$ cat src/rtl/pipe_hazard_pkg.sv
// pipe_hazard_pkg: scoreboard entry type, constants and the register-match helper shared by the hazard unit.
package pipe_hazard_pkg;
  typedef struct packed {
    logic       val;
    logic       wen;
    logic [4:0] waddr;
    logic       is_load;
    logic       is_branch;
  } hz_entry_t;
  localparam int BYP_RF = 0;
  localparam logic [4:0] REG_X0 = 5'd0;
  function automatic logic hz_match(input hz_entry_t e, input logic rd_en, input logic [4:0] rs);
    return rd_en & e.val & e.wen & (e.waddr == rs) & (rs != REG_X0);
  endfunction
endpackage

$ cat src/rtl/hazard_stage_reg.sv
// hazard_stage_reg: one scoreboard entry register with hold enable and synchronous active-low clear.
module hazard_stage_reg
  import pipe_hazard_pkg::*;
(
  input  logic      clk,
  input  logic      rst,
  input  logic      en,
  input  hz_entry_t d,
  output hz_entry_t q
);
  always_ff @(posedge clk)
    if (!rst) q <= '0;
    else if (en) q <= d;
endmodule

$ cat src/rtl/pipe_hazard_unit.sv
// pipe_hazard_unit: scoreboard-driven bypass/stall/squash control; PIPE_HAZARD_BYPASS_EN enables bypassing.
module pipe_hazard_unit
  import pipe_hazard_pkg::*;
#(
  parameter int N_STAGES   = 3,
  parameter int LOAD_STAGE = 2,
  localparam int SEL_W     = $clog2(N_STAGES + 1)
) (
  input  logic                clk,
  input  logic                rst,
  input  logic                val_D,
  input  logic                rs1_en_D,
  input  logic                rs2_en_D,
  input  logic [4:0]          rs1_D,
  input  logic [4:0]          rs2_D,
  input  logic                wen_D,
  input  logic [4:0]          waddr_D,
  input  logic                is_load_D,
  input  logic                is_branch_D,
  input  logic                is_jump_D,
  input  logic                br_taken_X,
  input  logic                mem_wait,
  output logic                stall_F,
  output logic                stall_D,
  output logic                squash_F,
  output logic                squash_D,
  output logic [SEL_W-1:0]    op1_byp_sel_D,
  output logic [SEL_W-1:0]    op2_byp_sel_D,
  output logic [N_STAGES-1:0] val_S,
  output logic                rf_wen_W,
  output logic [4:0]          rf_waddr_W
);
`ifdef PIPE_HAZARD_BYPASS_EN
  localparam bit BYP_EN = 1'b1;
`else
  localparam bit BYP_EN = 1'b0;
`endif
  hz_entry_t ent [1:N_STAGES];
  hz_entry_t d_ent;
  logic lu1, lu2;
  // Descending scan so the youngest (smallest k) match is the one left standing.
  always_comb begin
    op1_byp_sel_D = SEL_W'(BYP_RF);
    op2_byp_sel_D = SEL_W'(BYP_RF);
    lu1 = 1'b0;
    lu2 = 1'b0;
    for (int k = N_STAGES; k >= 1; k--) begin
      if (val_D && hz_match(ent[k], rs1_en_D, rs1_D)) begin
        lu1 = !BYP_EN || (ent[k].is_load && k < LOAD_STAGE);
        op1_byp_sel_D = lu1 ? SEL_W'(BYP_RF) : SEL_W'(k);
      end
      if (val_D && hz_match(ent[k], rs2_en_D, rs2_D)) begin
        lu2 = !BYP_EN || (ent[k].is_load && k < LOAD_STAGE);
        op2_byp_sel_D = lu2 ? SEL_W'(BYP_RF) : SEL_W'(k);
      end
    end
  end
  assign squash_D = ~mem_wait & ent[1].val & ent[1].is_branch & br_taken_X;
  assign stall_D  = ~squash_D & ((val_D & (lu1 | lu2)) | mem_wait);
  assign stall_F  = stall_D;
  assign squash_F = squash_D | (~mem_wait & val_D & is_jump_D & ~stall_D);
  assign d_ent = '{val: val_D & ~stall_D & ~squash_D, wen: wen_D, waddr: waddr_D,
                   is_load: is_load_D, is_branch: is_branch_D};
  for (genvar i = 1; i <= N_STAGES; i++) begin : g_stage
    if (i == 1) begin : g_head
      hazard_stage_reg u_reg (.clk(clk), .rst(rst), .en(~mem_wait), .d(d_ent), .q(ent[i]));
    end else begin : g_tail
      hazard_stage_reg u_reg (.clk(clk), .rst(rst), .en(~mem_wait), .d(ent[i-1]), .q(ent[i]));
    end
  end
  always_comb begin
    val_S = '0;
    for (int k = 1; k <= N_STAGES; k++) val_S[k-1] = ent[k].val;
  end
  // Gated by rst so a W-stage entry cannot write during the reset cycle.
  assign rf_wen_W   = rst & ent[N_STAGES].val & ent[N_STAGES].wen & ~mem_wait;
  assign rf_waddr_W = rf_wen_W ? ent[N_STAGES].waddr : REG_X0;
endmodule

$ cat config.mk
export PLATFORM = ihp-sg13g2
export DESIGN_NAME = pipe_hazard_unit
export DESIGN_NICKNAME = d
export VERILOG_FILES = /design/src/rtl/pipe_hazard_pkg.sv /design/src/rtl/hazard_stage_reg.sv /design/src/rtl/pipe_hazard_unit.sv
export SDC_FILE = /design/constraint.sdc
export NUM_CORES = 1
export LEC_CHECK = 0
export ABC_CLOCK_PERIOD_IN_PS = 1500
export BUFFER_PORTS_ARGS = -buffer_cell sg13g2_buf_2
export CORE_ASPECT_RATIO = 0.8
export CORE_MARGIN = 17
export CORE_UTILIZATION = 42
export CTS_CLUSTER_SIZE = 8
export DETAILED_ROUTE_END_ITERATION = 10
export PLACE_DENSITY = 0.66
export SYNTH_ARGS = -nofsm -noshare
export SYNTH_HDL_FRONTEND = slang
export SYNTH_SLANG_ARGS = --single-unit
$ cat constraint.sdc
create_clock -name clk -period 1.5 [get_ports clk]
set_input_delay 0.3 -clock clk [delete_from_list [all_inputs] [get_ports clk]]
set_output_delay 0.3 -clock clk [all_outputs]
set_load 0.005 [all_outputs]
==> load_flow_metrics.sql <==
INSERT INTO impl_metrics (metric_group, metric, value, unit) VALUES
('run_status', 'run_status', 'complete, but fails checks', ''),
('run_status', 'failed_checks', 'setup timing', ''),
('clock_tree', 'numCtsBuffers', '5', ''),
('logic_synthesis', 'synth.lib_cells_used.distinct', '22', ''),
('global_route', 'congestion_overflow_gr', '0', ''),
('final_layout', 'layout_commonest_cell', 'sg13g2_nand2_1', ''),
('placed_design', 'dp_slack', '-29.2', 'ps'),
('critical_path', 'cp_top_family', 'compound AO/OA/AOI/OAI gates', ''),
('route', 'drt_first_iter_violations', '86', ''),
('final_layout', 'mostFrequentLayoutCells', 'sg13g2_nand2_1, sg13g2_buf_2, sg13g2_xor2_1', ''),
('clock_tree', 'clkLatencyLatePin', '190', 'ps'),
('sta', 'final_setup_margin', '-17.7', 'ps'),
('critical_path', 'worst_ep_required_time', '1200', 'ps'),
('global_route', 'grt_first_pass_wirelength', '8490', 'um'),
('placed_design', 'hpwlAfterDp', '4290', 'um'),
('placed_design', 'gp_congestion', '0.532', ''),
('global_route', 'groute.usage.overall', '0.0616', ''),
('route', 'drt_pre_antenna_iters', '4', ''),
('floorplanning', 'fp.dieH', '103', 'um'),
('final_layout', 'register_area', '1090', 'um^2'),
('logic_synthesis', 'synth_cell_area', '2530', 'um^2'),
('global_route', 'metal2_track_demand_over_resource_in_global_routing', '0.159', ''),
('logic_synthesis', 'netlist_top_cells_area', 'sg13g2_dfrbpq_1, sg13g2_xor2_1, sg13g2_nand2_1, sg13g2_a21oi_1, sg13g2_buf_1', ''),
('route', 'detail_routed_via_count_per_cell', '5.40', ''),
('floorplanning', 'die_width', '121', 'um'),
('floorplanning', 'placeableCoreArea', '5550', 'um^2'),
('global_route', 'grt_start_max_net_pins', '9', ''),
('global_route', 'grt_most_used_layer', 'Metal2', ''),
('sta', 'rsz0062_at_grt', 'true', ''),
('clock_tree', 'tritoncts_clock_tree', 'done', ''),
('critical_path', 'timing.critical_path.from_type', 'register', ''),
('floorplanning', 'rows', '17', ''),
('route', 'route.detailed.wl_per_inst', '22.5', 'um'),
('global_route', 'metal3_usage', '0.0892', ''),
('sta', 'finalSetupViolations', '2', ''),
('floorplanning', 'design.portCount', '43', ''),
('logic_synthesis', 'synth_largest_type_area_fraction', '0.426', ''),
('sta', 'skew', '5.75', 'ps'),
('clock_tree', 'cts_hold_repair.buffers', '0', ''),
('logic_synthesis', 'yosys_warnings', '1', ''),
('sta', 'drv_slew', '0', ''),
('logic_synthesis', 'synth.avg_cell_area', '14.7', 'um^2'),
('logic_synthesis', 'synth.ff_latch_count', '22', ''),
('route', 'drc_errors', '0', ''),
('global_route', 'first_global_vias', '1338', ''),
('final_layout', 'finalNetCount', '265', ''),
('critical_path', 'critPathBufInv', '1', ''),
('final_layout', 'n_antenna_cell', '0', ''),
('route', 'wl_metal3', '2200', 'um'),
('placed_design', 'port_buffers', '37', ''),
('floorplanning', 'die_area', '12500', 'um^2'),
('route', 'antenna_violating_nets_post_route', '0', ''),
('sta', 'drv_fanout', '0', ''),
('sta', 'final-hold-violation-count', '0', ''),
('route', 'routed_wirelength', '5370', 'um'),
('sta', 'relSlewSlack', '0.875', ''),
('clock_tree', 'clkTransAtPathRegs', '50', 'ps'),
('clock_tree', 'cts_num_sinks', '22', ''),
('route', 'metal2_length', '2920', 'um'),
('power', 'cellPowerDensity', '388', 'nW/um^2'),
('floorplanning', 'well_tap_count', '0', ''),
('sta', 'achievable-frequency', '659', 'MHz'),
('critical_path', 'cp_max_delay_cell', 'sg13g2_dfrbpq_1', ''),
('global_route', 'initial_antenna_violation_count', '0', ''),
('global_route', 'grt.metal4_usage', '0.00628', ''),
('power', 'peakVddDrop', '3.32', 'mV'),
('final_layout', 'post_route_cells_drive_above_1_share', '0.218', ''),
('sta', 'tightest_slew', '313', 'ps'),
('critical_path', 'critPathKind', 'reg2out', ''),
('route', 'dr_total_vias', '1290', ''),
('power', 'leakage', '0.163', 'uW');
## what timing repair did
action | 4_1_cts | 5_1_grt
endpoints found under the setup margin | 3 | 3
setup buffers | 4 | 1
resized for setup | 6 | 1
pin swaps | 4 | 5
## power breakdown
part / internal [uW] / total [uW] / switching (uW)
Combinational: 57.3 / 129 / 71.5
Clock: 127 / 265 / 138
Sequential: 816 / 831 / 14.3
Total: 1000 / 1220 / 224
## synthesized netlist by cell type
cell	instances
sg13g2_a22oi_1	2
sg13g2_nor4_2	2
sg13g2_nand2_1	42
sg13g2_nor4_1	4
sg13g2_tielo	1
sg13g2_a21o_1	1
sg13g2_dfrbpq_1	22
sg13g2_nand3_1	4
sg13g2_o21ai_1	4
sg13g2_nand4_1	2
sg13g2_a21oi_1	23
sg13g2_or2_2	1
sg13g2_xnor2_1	2
sg13g2_nor3_1	1
sg13g2_inv_1	3
sg13g2_and2_1	6
sg13g2_buf_1	15
sg13g2_nor2_1	5
sg13g2_xor2_1	28
sg13g2_or4_1	2
sg13g2_nor2b_1	1
sg13g2_tiehi	1
## stage by stage
stage          area [um^2]  setup TNS, ps  total power [uW]  utilization  cells
2_1_floorplan         2710              0               908            -    196
3_3_place_gp          3000              0               954        0.540    227
3_5_place_dp          3000          -58.2               959        0.540    227
4_1_cts               3150          -65.7              1230        0.567    238
5_1_grt               3160           -381              1270        0.569    239
6_report              3160          -34.7              1220        0.569    239
## logic make-up after synthesis
| family | Yosys count | share of synthesized area |
|---|---|---|
| other cells | 2 | 0.00573 |
| simple gates | 70 | 0.237 |
| flops | 22 | 0.426 |
| xor+xnor | 30 | 0.172 |
| buf+inv | 18 | 0.0495 |
| compound gates | 30 | 0.110 |
## routing by layer
metal	up-vias	part of all wire
Metal5	-	0.0015
Metal4	3	0.043
Metal3	38	0.41
Metal2	563	0.54
Metal1	686	-
## layout make-up
type                    instances  share of cell area
repair buffers                 51               0.139
flip-flops and latches         22               0.344
clock inverters                 2             0.00345
inverters                       3             0.00517
clock buffers                   5              0.0230
tie cells                      26              0.0598
multi-input cells             130               0.426
## sequential cells by signal, summed over array words and instances, names as in the netlist
register / count
g_stage.g_tail.u_reg.q: 14
g_stage.g_head.u_reg.q: 8
## worst reg2reg max path: cells and delay by family, from the launching register on
family / cells / stage delay, ps
buffers and inverters: 2 / 130
AOI/OAI and AO/OA: 3 / 260
DFF: 1 / 230
xor gates and xnor gates: 1 / 120
and+or+nand+nor: 2 / 290
## path summary, 6_finish.rpt
| kind | cells past startpoint | to | start | slack [ps] |
|---|---|---|---|---|
| max | 7 | stall_D | g_stage[3].g_tail.u_reg.q[5] | -20 |
| min | 3 | g_stage[1].g_head.u_reg.q[4] | waddr_D[2] | 280 |
| max reg2reg | 8 | g_stage[1].g_head.u_reg.q[8] | g_stage[3].g_tail.u_reg.q[5] | 360 |
| min reg2reg | 2 | g_stage[3].g_tail.u_reg.q[7] | g_stage[3].g_tail.u_reg.q[7] | 310 |
No activity file was read; power rests on OpenSTA's default activity.
